`src/rtl/serial_subtractor_pkg.sv`:
```
// Shared definitions for the bit-serial subtractor: FSM state encoding and
// the helper that sizes the bit counter.
package serial_subtractor_pkg;

  typedef enum logic [1:0] {
    IDLE  = 2'd0,
    SHIFT = 2'd1,
    DONE  = 2'd2
  } state_t;

  // Ceiling log2 for elaboration-time sizing (returns 0 for values <= 1).
  function automatic int clog2(input int value);
    int result;
    int rem;
    result = 0;
    rem    = value - 1;
    while (rem > 0) begin
      result = result + 1;
      rem    = rem >> 1;
    end
    return result;
  endfunction

  // The counter must reach WIDTH after the last bit, so it gets one extra bit.
  function automatic int count_width(input int width);
    return clog2(width) + 1;
  endfunction

endpackage

```
`src/rtl/serial_subtractor_full_subtractor.sv`:
```
// One-bit full subtractor: d = x - y - bin, bout is the borrow into the next
// more significant bit.
module full_subtractor (
  input  logic x,
  input  logic y,
  input  logic bin,
  output logic d,
  output logic bout
);

  // Difference bit and borrow-out of a single bit position.
  always_comb begin
    d    = x ^ y ^ bin;
    bout = (~x & y) | (~(x ^ y) & bin);
  end

endmodule

```
`src/rtl/serial_subtractor.sv`:
```
// Bit-serial subtractor: diff = a - b, one bit per clock, LSB first.
//
// Handshake: start is sampled only in IDLE; the edge that sees start=1 there
// captures a and b and enters SHIFT. busy is high for the WIDTH cycles spent in
// SHIFT. done is a single-cycle pulse in DONE, during which diff, borrow_out and
// overflow already hold the new result; those three outputs then hold until the
// next completion. start seen in SHIFT or DONE is dropped, never queued.
module serial_subtractor
  import serial_subtractor_pkg::*;
#(
  parameter int WIDTH = 8
) (
  input  logic             clk,
  input  logic             rst_n,
  input  logic             start,
  input  logic [WIDTH-1:0] a,
  input  logic [WIDTH-1:0] b,
  output logic             busy,
  output logic             done,
  output logic [WIDTH-1:0] diff,
  output logic             borrow_out,
  output logic             overflow,
  output state_t           fsm_state
);

  localparam int CNT_W = count_width(WIDTH);

  state_t             state_q;
  state_t             state_d;
  logic [WIDTH-1:0]   a_sr;
  logic [WIDTH-1:0]   b_sr;
  logic [WIDTH-2:0]   partial_q;   // result bits already produced
  logic               borrow_q;
  logic [CNT_W-1:0]   count_q;
  logic               a_msb_q;
  logic               b_msb_q;
  logic [WIDTH-1:0]   diff_q;
  logic               borrow_out_q;
  logic               overflow_q;

  logic               cell_d;
  logic               cell_bout;
  logic               last_bit;
  logic [WIDTH-1:0]   shifted;

  // Single datapath cell fed by the LSBs of the operand shift registers.
  full_subtractor u_cell (
    .x    (a_sr[0]),
    .y    (b_sr[0]),
    .bin  (borrow_q),
    .d    (cell_d),
    .bout (cell_bout)
  );

  // New bit enters at the MSB end; on the last bit this is the full result.
  assign shifted  = {cell_d, partial_q};
  assign last_bit = (count_q == CNT_W'(WIDTH - 1));

  // State register.
  always_ff @(posedge clk or negedge rst_n) begin
    if (!rst_n) begin
      state_q <= IDLE;
    end else begin
      state_q <= state_d;
    end
  end

  // Next-state logic.
  always_comb begin
    state_d = state_q;
    case (state_q)
      IDLE:    if (start) state_d = SHIFT;
      SHIFT:   if (last_bit) state_d = DONE;
      DONE:    state_d = IDLE;
      default: state_d = IDLE;
    endcase
  end

  // Operand capture, bit-serial shifting and result update on completion.
  always_ff @(posedge clk or negedge rst_n) begin
    if (!rst_n) begin
      a_sr         <= '0;
      b_sr         <= '0;
      partial_q    <= '0;
      borrow_q     <= 1'b0;
      count_q      <= '0;
      a_msb_q      <= 1'b0;
      b_msb_q      <= 1'b0;
      diff_q       <= '0;
      borrow_out_q <= 1'b0;
      overflow_q   <= 1'b0;
    end else begin
      case (state_q)
        IDLE: begin
          if (start) begin
            a_sr      <= a;
            b_sr      <= b;
            partial_q <= '0;
            borrow_q  <= 1'b0;
            count_q   <= '0;
            a_msb_q   <= a[WIDTH-1];
            b_msb_q   <= b[WIDTH-1];
          end
        end
        SHIFT: begin
          a_sr      <= a_sr >> 1;
          b_sr      <= b_sr >> 1;
          partial_q <= shifted[WIDTH-1:1];
          borrow_q  <= cell_bout;
          count_q   <= count_q + CNT_W'(1);
          if (last_bit) begin
            diff_q       <= shifted;
            borrow_out_q <= cell_bout;
            // Signed overflow: operand signs differ and the result sign
            // disagrees with the minuend.
            overflow_q   <= (a_msb_q != b_msb_q) && (cell_d != a_msb_q);
          end
        end
        default: ;
      endcase
    end
  end

  assign busy       = (state_q == SHIFT);
  assign done       = (state_q == DONE);
  assign diff       = diff_q;
  assign borrow_out = borrow_out_q;
  assign overflow   = overflow_q;
  assign fsm_state  = state_q;

endmodule

```
`config.mk`:
```
export PLATFORM = ihp-sg13g2
export DESIGN_NAME = serial_subtractor
export DESIGN_NICKNAME = d
export VERILOG_FILES = /design/src/rtl/serial_subtractor_pkg.sv /design/src/rtl/serial_subtractor_full_subtractor.sv /design/src/rtl/serial_subtractor.sv
export SDC_FILE = /design/constraint.sdc
export NUM_CORES = 1
export LEC_CHECK = 0
export BUFFER_PORTS_ARGS = -buffer_cell sg13g2_buf_2
export CAP_MARGIN = 20
export CORE_UTILIZATION = 59
export DETAILED_ROUTE_END_ITERATION = 7
export PLACE_DENSITY = 0.95
export SKIP_LAST_GASP = 1
export SLEW_MARGIN = 40
export SYNTH_ARGS = -nofsm -noshare
export SYNTH_HDL_FRONTEND = slang
export SYNTH_SLANG_ARGS = --single-unit
```
`constraint.sdc`:
```
create_clock -name clk -period 1.9 [get_ports clk]
set_input_delay 0.19 -clock clk [delete_from_list [all_inputs] [get_ports clk]]
set_output_delay 0.19 -clock clk [all_outputs]
set_load 0.02 [all_outputs]
```
==> impl_metrics.toml, run 1 <==
[outcome]
outcome = "completed"

[pwr]
power.internal_mw = 2.24
netSwitchingFraction_pct = 25.0
cellLeakagePower_nw = 118
pwr-share-comb_pct = 25.3
vdd_drop_max_mv = 4.42
clockPowerShare_pct = 12.7
powerDensity_nw_per_um2 = 769
seq_power_share_pct = 62.0
power.total_mw = 2.99
p_sw_mw = 0.749

[grt]
grt_pass1_wl_um = 8660
grt_pass1_vias = 1415
antenna_found_initial = 0
grt_max_degree = 9
grt.overflow.total = 0
grt_use_total_pct = 6.34

[place]
dp_cells = 220
portBuffers = 32
gp_congestion = 0.500
dp_hpwl_um = 4160

[sta]
fin_setup_tns_ns = 0
fin_worst_skew_ns = 0.00482
rsz0062_at_grt = "false"
slew_violations = 0
fmax_ghz = 0.707
finalSetupViolCount = 0
slew_headroom_pct = 88.5
post-route-period-util_pct = 74.5
min_period_ns = 1.42
drv_fanout = 0
tightest_slew_ns = 0.289
hold_viol_final = 0

[finish]
drive_gt1_share_pct = 19.1
layout_commonest_cell = "dfrbpq_1"
antenna_cells = 0
nets = 250
layout_common_cells = "42 x dfrbpq_1, 32 x buf_2, 21 x buf_1"
area_delta_synth_final_pct = 14.9
final_util_pct = 71.9
instances_no_fill = 235

[logic_synthesis]
syn_nets = 196
synthSimpleGateAreaFrac_pct = 11.9
synth-seq-cells = 42
synth_cell_types = 21
ys_seq_area_share_pct = 60.7
avgSynthCellArea_um2 = 19.1
yosysWarnings = 1
muxShareOfSynthArea_pct = 7.61
synthDominantCellAreaShare_pct = 60.7
synth_compound_gate_area_share_pct = 13.6
synthCells = 177
netlist_area_um2 = 3390
ys_top_cells_by_area = "dfrbpq_1 61%, mux2_1 6.4%, o21ai_1 4.8%"
yosys.area.top_type = "dfrbpq_1"
synth_comb_area_leader = "compound AO/OA/AOI/OAI gates"
synthXorXnorAreaFrac_pct = 0.857

[clock_network]
cts_buffer_depth = 2
cts_root_buf = "buf_4"
hold_buffers = 0
cts.repair.resized = 0
clk_latency_ns = 0.22
cts_tree = "done"
cts_buffers = 9
clock-sinks = 42
postCtsSetupBuffers = 0
cts_htree_levels = 3
clk_pin_slew_ns = 0.04

[worst_setup_path]
cp_max_fo = 8
crit_arrival_ns = 1.23
worst_path_most_repeated_cell = "buf_1"
reg2reg_slack_ns = 0.60
slowest_delay_ns = 0.29
cp-end-kind = "output pin"
worstPathRequired_ns = 1.71
worstSetupStartpointType = "flop"
rr_endpoint = "diff[1]"
path_cells = "nor2b_1 -> buf_1 -> buf_1 -> buf_2"
reg2reg_depth = 4
slowest_stage = "nor2b_1"
r2r-start = "fsm_state[0]"
worstSetupPathType = "flop to output pin"

[hold_path]
min_from = "a[7]"
hold_class = "input port to flop"
min_path_cells = 3
holdPathEnd = "a_sr[7]"

[floorplanning]
row_count = 19
io_pins = 33
fp.dieArea_um2 = 12300
taps = 0
start_util_pct = 62.6
dieWidth_um = 111
die-height_um = 111
core_um2 = 5410

[drt]
vias = 1372
first_iter_violations = 26
post_drt_via_cell_ratio = 5.84
wire_per_inst_um = 22.1
drt_wl_total_um = 5200
post-route-drc-count = 0
firstDrtPassIters = 4
ant_nets = 0

[job]
cap_violations = 0
-- layout make-up --
cell class	count	area, um2
clock inverter	6	32.7
fill	240	1520
timing repair buffer	53	443
sequential	42	2060
multi-input combinational	111	1150
clock buffer	9	131
inverter	14	76.2
-- flip-flops by register name (all words and copies together) (netlist names) --
register,cells
a_sr,8
a_msb_q,1
borrow_out,1
partial_q,7
b_msb_q,1
overflow,1
diff,8
count_q,4
fsm_state,2
b_sr,8
borrow_q,1
-- per-layer routing --
| metal | part of all wire [%] | track usage, % | vias up | routed length, um |
|---|---|---|---|---|
| Metal2 | 57 | 17.2 | 611 | 2980 |
| Metal3 | 42 | 9.18 | 12 | 2180 |
| Metal1 | - | - | 749 | - |
| Metal5 | 0 | 0 | - | 0 |
| Metal4 | 0.69 | 0 | 0 | 36 |
-- cell usage after synthesis --
cell type / number
buf_8: 1
nand3_1: 2
xnor2_1: 2
nand2_1: 16
nor4_2: 1
buf_2: 7
nand2b_1: 4
nor3_1: 1
a21o_1: 1
mux2_2: 2
or2_2: 1
nor2_1: 4
and2_1: 1
o21ai_1: 18
a21oi_1: 17
buf_1: 2
a22oi_1: 12
mux2_1: 12
nor2b_1: 17
inv_1: 14
dfrbpq_1: 42
-- worst max path at each step --
stage,startpoint,endpoint,slack [ns],depth (start not counted)
CTS,fsm_state[0],busy,0.47,4
global route,fsm_state[0],busy,0.37,4
global placement,fsm_state[0],diff[1],0.65,4
detailed placement,fsm_state[0],diff[1],0.61,4
finish,fsm_state[0],busy,0.48,4
floorplan,fsm_state[0],diff[7],0.85,4
-- cell families after synthesis --
| kind of cell | after synthesis |
|---|---|
| compound gates | 48 |
| flops | 42 |
| simple gates | 47 |
| xor+xnor | 2 |
| buf+inv | 24 |
| mux | 14 |
-- power by group through the flow --
stage	Combinational (mW)	Clock, mW	Sequential [mW]
floorplan	0.493	0	1.89
global placement	0.733	0	1.86
detailed placement	0.770	0	1.87
CTS	0.768	0.389	1.86
global route	0.848	0.428	1.89
finish	0.758	0.380	1.85
-- critical path: cells and delay by family, from the launching register on --
family / cells / cell delay (ns)
buffers and inverters: 3 / 0.46
AND/OR/NAND/NOR: 1 / 0.29
flip-flops: 1 / 0.25
-- metrics by stage --
stage	hold WS [ns]	instance area, um2	setup WS, ns
6_report	0.161	3890	0.485
5_1_grt	0.144	3890	0.366
4_1_cts	0.157	3890	0.468
3_5_place_dp	0.277	3730	0.608
3_3_place_gp	0.273	3730	0.653
2_1_floorplan	0.263	3390	0.855
Power figures use the tool's default switching activity.
==> inputs of run 2 (changes only) <==
--- a/config.mk
+++ b/config.mk
@@ -5,11 +5,12 @@
 export SDC_FILE = /design/constraint.sdc
 export NUM_CORES = 1
 export LEC_CHECK = 0
+export ABC_AREA = 1
 export BUFFER_PORTS_ARGS = -buffer_cell sg13g2_buf_2
 export CAP_MARGIN = 20
-export CORE_UTILIZATION = 59
+export CORE_UTILIZATION = 50
 export DETAILED_ROUTE_END_ITERATION = 7
-export PLACE_DENSITY = 0.95
+export PLACE_DENSITY = 0.87
 export SKIP_LAST_GASP = 1
 export SLEW_MARGIN = 40
 export SYNTH_ARGS = -nofsm -noshare
==> constraint.sdc (replaced) <==
create_clock -name clk -period 1.2 [get_ports clk]
set_input_delay 0.12 -clock clk [delete_from_list [all_inputs] [get_ports clk]]
set_output_delay 0.12 -clock clk [all_outputs]
set_load 0.02 [all_outputs]
==> impl_metrics.toml, run 2 <==
[grt]
grt_pass1_vias = 1503
grt_use_total_pct = 5.94
grt_max_degree = 9
grt.overflow.total = 0
grt_pass1_wl_um = 9020
antenna_found_initial = 0

[logic_synthesis]
ys_top_cells_by_area = "dfrbpq_1 62%, nand2_1 8.8%, a21oi_1 5.8%"
avgSynthCellArea_um2 = 17.0
synth_cell_types = 16
synth_common_cells = "42 x dfrbpq_1, 40 x nand2_1, 29 x inv_1"
synthDominantCellAreaShare_pct = 62.2
netlist_area_um2 = 3310
syn_nets = 214
ys_seq_area_share_pct = 62.2
synth-seq-cells = 42
yosys.area.top_type = "dfrbpq_1"
synthCells = 195
synth_top_flop_cell = "dfrbpq_1"
yosysWarnings = 1
post-synth-top-count-cell = "dfrbpq_1"

[floorplanning]
start_util_pct = 51.7
io_pins = 33
taps = 0
die-height_um = 116
row_count = 21
dieWidth_um = 116
core_um2 = 6400
fp.dieArea_um2 = 13500

[worst_setup_path]
worstPathRequired_ns = 1.08
worstSetupPathType = "flop to output pin"
worst_path_most_repeated_cell = "buf_2"
slowest_delay_ns = 0.26
cp_top_family = "buffers and inverters"
crit_buf_inv = 3
crit_arrival_ns = 0.94
worstSetupStartpointType = "flop"
slowest_stage = "dfrbpq_1"
cp_max_fo = 8
cp-end-kind = "output pin"
path_cells = "nand2_2 -> inv_1 -> buf_2 -> buf_2"

[place]
dpl_worst_slack_ns = 0.167
portBuffers = 32
dp_hpwl_um = 4340
gp_congestion = 0.460

[clock_network]
clock-sinks = 42
cts_htree_levels = 3
cts_buffer_depth = 2
clk_latency_ns = 0.22
cts_tree = "done"
cts_root_buf = "buf_4"
postCtsSetupBuffers = 0
clk_pin_slew_ns = 0.04
cts_buffers = 9

[sta]
fin_setup_tns_ns = 0
finalSetupViolCount = 0
fmax_ghz = 0.942
timing.hold.ws_ns = 0.0812
slew_violations = 0
fin_worst_skew_ns = 0.00391
rsz0062_at_grt = "false"
tightest_slew_ns = 0.224
hold_viol_final = 0
post-route-period-util_pct = 88.4
layout_setup_ws_ns = 0.139
slew_headroom_pct = 91.1
drv_fanout = 0
min_period_ns = 1.06

[pwr]
powerDensity_nw_per_um2 = 1300
power.total_mw = 5.00
cellLeakagePower_nw = 182
vdd_drop_max_mv = 57.8

[drt]
ant_nets = 0
first_iter_violations = 73
wire_per_inst_um = 21.6
vias = 1440
post-route-drc-count = 0
drt_wl_total_um = 5510
firstDrtPassIters = 4
post_drt_via_cell_ratio = 5.65

[hold_path]
hold_class = "input port to flop"

[finish]
drive_gt1_share_pct = 19.6
final_util_pct = 60.1
layout_commonest_cell = "dfrbpq_1"
nets = 270
antenna_cells = 0
area_delta_synth_final_pct = 16.2
layout_common_cells = "42 x dfrbpq_1, 40 x nand2_1, 35 x inv_1"

[job]
cap_violations = 0

[outcome]
outcome = "completed"
[run 2: cell types whose count changed in the layout (fill, tap and decap cells not counted), moves of 2 or more]
cell      previous run  this run
nand2_1             16        40
nor2b_1             17         0
inv_1               20        35
mux2_1              12         2
nor2_1               4         9
a21oi_1             17        21
nand2b_1             4         0
nand2_2              0         3
o21ai_1             18        21
buf_1               21        19
buf_2               32        34
mux2_2               2         0
xnor2_1              2         0
[run 2: layer usage]
layer / wire length (um) / global-route usage [%] / vias up
Metal5: 0 / 0 / -
Metal4: 148 / 0.175 / 0
Metal3: 2010 / 8.06 / 35
Metal2: 3350 / 16.7 / 620
Metal1: - / - / 785
[run 2: layout make-up]
type                    instances  area [um2]
inverters                      31         176
multi-input cells             114        1000
repair buffers                 53         446
fillers                       326        2560
clock inverters                 6        32.7
clock buffers                   9         131
flip-flops and latches         42        2060
[run 2: kinds of logic after synthesis]
group | after synthesis | synth area share [%]
and+or+nand+nor | 57 | 13.4
buffers and inverters | 39 | 7.57
DFF | 42 | 62.2
AOI/OAI and AO/OA | 55 | 15.8
muxes | 2 | 1.10
[run 2: path summary, 6_finish.rpt]
path	startpoint	end	slack [ns]	cells past startpoint
min	b[7]	b_sr[7]	0.08	3
max reg2reg	fsm_state[0]	b_sr[2]	0.15	7
min in group asynchronous	rst_n	partial_q[1]	0.13	1
max	fsm_state[0]	busy	0.14	4
min reg2reg	partial_q[3]	partial_q[2]	0.29	2
max in group asynchronous	rst_n	a_sr[1]	0.77	2
[run 2: through the flow]
step	instance area (um2)	std cells
after floorplan	3310	195
after global placement	3680	240
after detailed placement	3680	240
after CTS	3840	255
after global routing	3840	255
final	3840	255
[run 2: worst reg2reg max path, stage delays in order (launching register included)]
cell      delay [ns]
dfrbpq_1        0.24
nor2_1          0.11
nor2_2          0.05
inv_1           0.10
buf_2           0.15
buf_1           0.14
a21oi_1         0.06
a22oi_1         0.08
[run 2: report_power, final]
group | internal [mW] | total, mW | switching, mW
Clock | 0.290 | 0.592 | 0.302
Sequential | 2.79 | 3.00 | 0.212
Combinational | 0.535 | 1.41 | 0.879
Total | 3.61 | 5.00 | 1.39
[run 2: what timing repair did]
action	4_1_cts	5_1_grt
hold buffers	0	0
gates resized for setup	0	1
endpoints found under the setup margin	0	1
==> inputs of run 3 (changes only) <==
--- a/config.mk
+++ b/config.mk
@@ -8,9 +8,9 @@
 export ABC_AREA = 1
 export BUFFER_PORTS_ARGS = -buffer_cell sg13g2_buf_2
 export CAP_MARGIN = 20
-export CORE_UTILIZATION = 50
+export CORE_UTILIZATION = 55
 export DETAILED_ROUTE_END_ITERATION = 7
-export PLACE_DENSITY = 0.87
+export PLACE_DENSITY = 0.91
 export SKIP_LAST_GASP = 1
 export SLEW_MARGIN = 40
 export SYNTH_ARGS = -nofsm -noshare
==> constraint.sdc (replaced) <==
create_clock -name clk -period 1 [get_ports clk]
set_input_delay 0.1 -clock clk [delete_from_list [all_inputs] [get_ports clk]]
set_output_delay 0.1 -clock clk [all_outputs]
set_load 0.02 [all_outputs]
==> impl_metrics.toml, run 3 (synthesized netlist as in run 2, its figures left out) <==
[floorplanning]
row_count = 20
die-height_um = 113
core_um2 = 5840
io_pins = 33
fp.dieArea_um2 = 12700
taps = 0
dieWidth_um = 113
start_util_pct = 56.6

[drt]
ant_nets = 0
metal4WireLength_um = 307
wl_metal3_um = 2080
drt_wl_total_um = 5910
first_iter_violations = 114
firstDrtPassIters = 4
wire_per_inst_um = 22.6
post_drt_via_cell_ratio = 5.81
vias = 1517
metal2_length_um = 3520
post-route-drc-count = 0

[finish]
area_delta_synth_final_pct = 19.5
layout_common_cells = "40 x nand2_1, 40 x dfrbpq_1, 38 x buf_2"
final_util_pct = 67.7
nets = 276
drive_gt1_share_pct = 23.8
num-fill-cells = 276
antenna_cells = 0
instances_no_fill = 261

[worst_setup_path]
worstPathRequired_ns = 0.90
cp_max_fo = 8
slowest_stage = "dfrbpq_1"
r2r-start = "count_q[0]"
crit_end = "busy"
slowest_delay_ns = 0.22
reg2reg_depth = 8
rr_endpoint = "diff[2]"
startpoint = "fsm_state[0]"
worstSetupPathType = "flop to output pin"
worstSetupStartpointType = "flop"
reg2reg_slack_ns = 0.06
path_cells = "nand2_2 -> inv_4 -> buf_4 -> buf_2"
cp-end-kind = "output pin"
crit_arrival_ns = 0.85

[clock_network]
cts_buffer_depth = 2
cts_tree = "done"
clk_pin_slew_ns = 0.04
cts_htree_levels = 3
cts_root_buf = "buf_4"
cts_buffers = 9
clk_latency_ns = 0.22
clock-sinks = 42

[pwr]
seq_power_share_pct = 57.8
power.internal_mw = 4.45
clockPowerShare_pct = 11.7
pwr-share-comb_pct = 30.6
power.total_mw = 6.23
cellLeakagePower_nw = 143
p_sw_mw = 1.78
powerDensity_nw_per_um2 = 1570
vdd_drop_max_mv = 9.12
netSwitchingFraction_pct = 28.5

[job]
cap_violations = 0

[sta]
finalSetupViolCount = 0
drv_fanout = 0
fmax_ghz = 1.05
fin_worst_skew_ns = 0.00261
slew_headroom_pct = 91.4
min_period_ns = 0.954
hold_viol_final = 0
slew_violations = 0
tightest_slew_ns = 0.215
timing.hold.ws_ns = 0.0651
post-route-period-util_pct = 95.4
rsz0062_at_grt = "true"

[grt]
grt_pass1_vias = 1475
grt_max_degree = 9
grt.overflow.total = 0
grt_pass1_wl_um = 9400
grt_use_total_pct = 6.86
antenna_found_initial = 0

[place]
portBuffers = 32
dp_hpwl_um = 4570
dp_cells = 243
gp_congestion = 0.448

[hold_path]
min_path_cells = 3
hold_class = "input port to flop"

[outcome]
outcome = "completed"
==> run 3: cell type report <==
class	instances	area, um2	share of cell area [%]
Inverter	31	183	4.64
Sequential cell	42	2060	52.1
Timing Repair Buffer	59	544	13.8
Clock inverter	6	32.7	0.826
Multi-Input combinational cell	114	1000	25.3
Clock buffer	9	131	3.30
==> run 3: repair_timing <==
action,in CTS,in global routing
setup buffers,1,2
endpoints found under the setup margin,1,22
pin swaps,0,1
gates resized for setup,3,8
cloned,0,0
hold buffers,0,0
==> run 3: metal layers <==
| metal | global-route usage (%) | vias to the layer above | share of wire [%] |
|---|---|---|---|
| Metal1 | - | 800 | - |
| Metal2 | 20.7 | 663 | 60 |
| Metal3 | 8.35 | 54 | 35 |
| Metal4 | 0 | 0 | 5.2 |
| Metal5 | 0 | - | 0 |
==> run 3: critical path: cells and delay by family, from the launching register on <==
kind	cells	cell delay, ns
and+or+nand+nor	1	0.13
buffers and inverters	3	0.29
DFF	1	0.22
==> run 3: stage by stage <==
| step | instance area, um2 | setup TNS [ns] | setup WS (ns) |
|---|---|---|---|
| finish | 3950 | 0 | 0.0456 |
| global route | 3950 | -0.0314 | -0.0261 |
| CTS | 3920 | 0 | 0.0116 |
| detailed placement | 3740 | 0 | 0.0279 |
| global placement | 3740 | 0 | 0.0860 |
| floorplan | 3310 | 0 | 0.000346 |
==> run 3: how the worst min path moves through the flow <==
stage	from	endpoint	slack, ns
after global routing	b[7]	b_msb_q	0.05
after floorplan	rst_n	a_msb_q	0.20
after detailed placement	diff[1]	diff[1]	0.28
final	a[7]	a_msb_q	0.07
after global placement	partial_q[2]	partial_q[1]	0.27
after CTS	b[7]	b_msb_q	0.06
==> run 3: power by group through the flow <==
stage | Clock [mW] | Sequential, mW | Combinational [mW]
global placement | 0 | 3.59 | 1.71
finish | 0.726 | 3.60 | 1.90
detailed placement | 0 | 3.63 | 1.81
global route | 0.809 | 3.64 | 2.15
CTS | 0.740 | 3.59 | 1.86
floorplan | 0 | 3.68 | 1.05
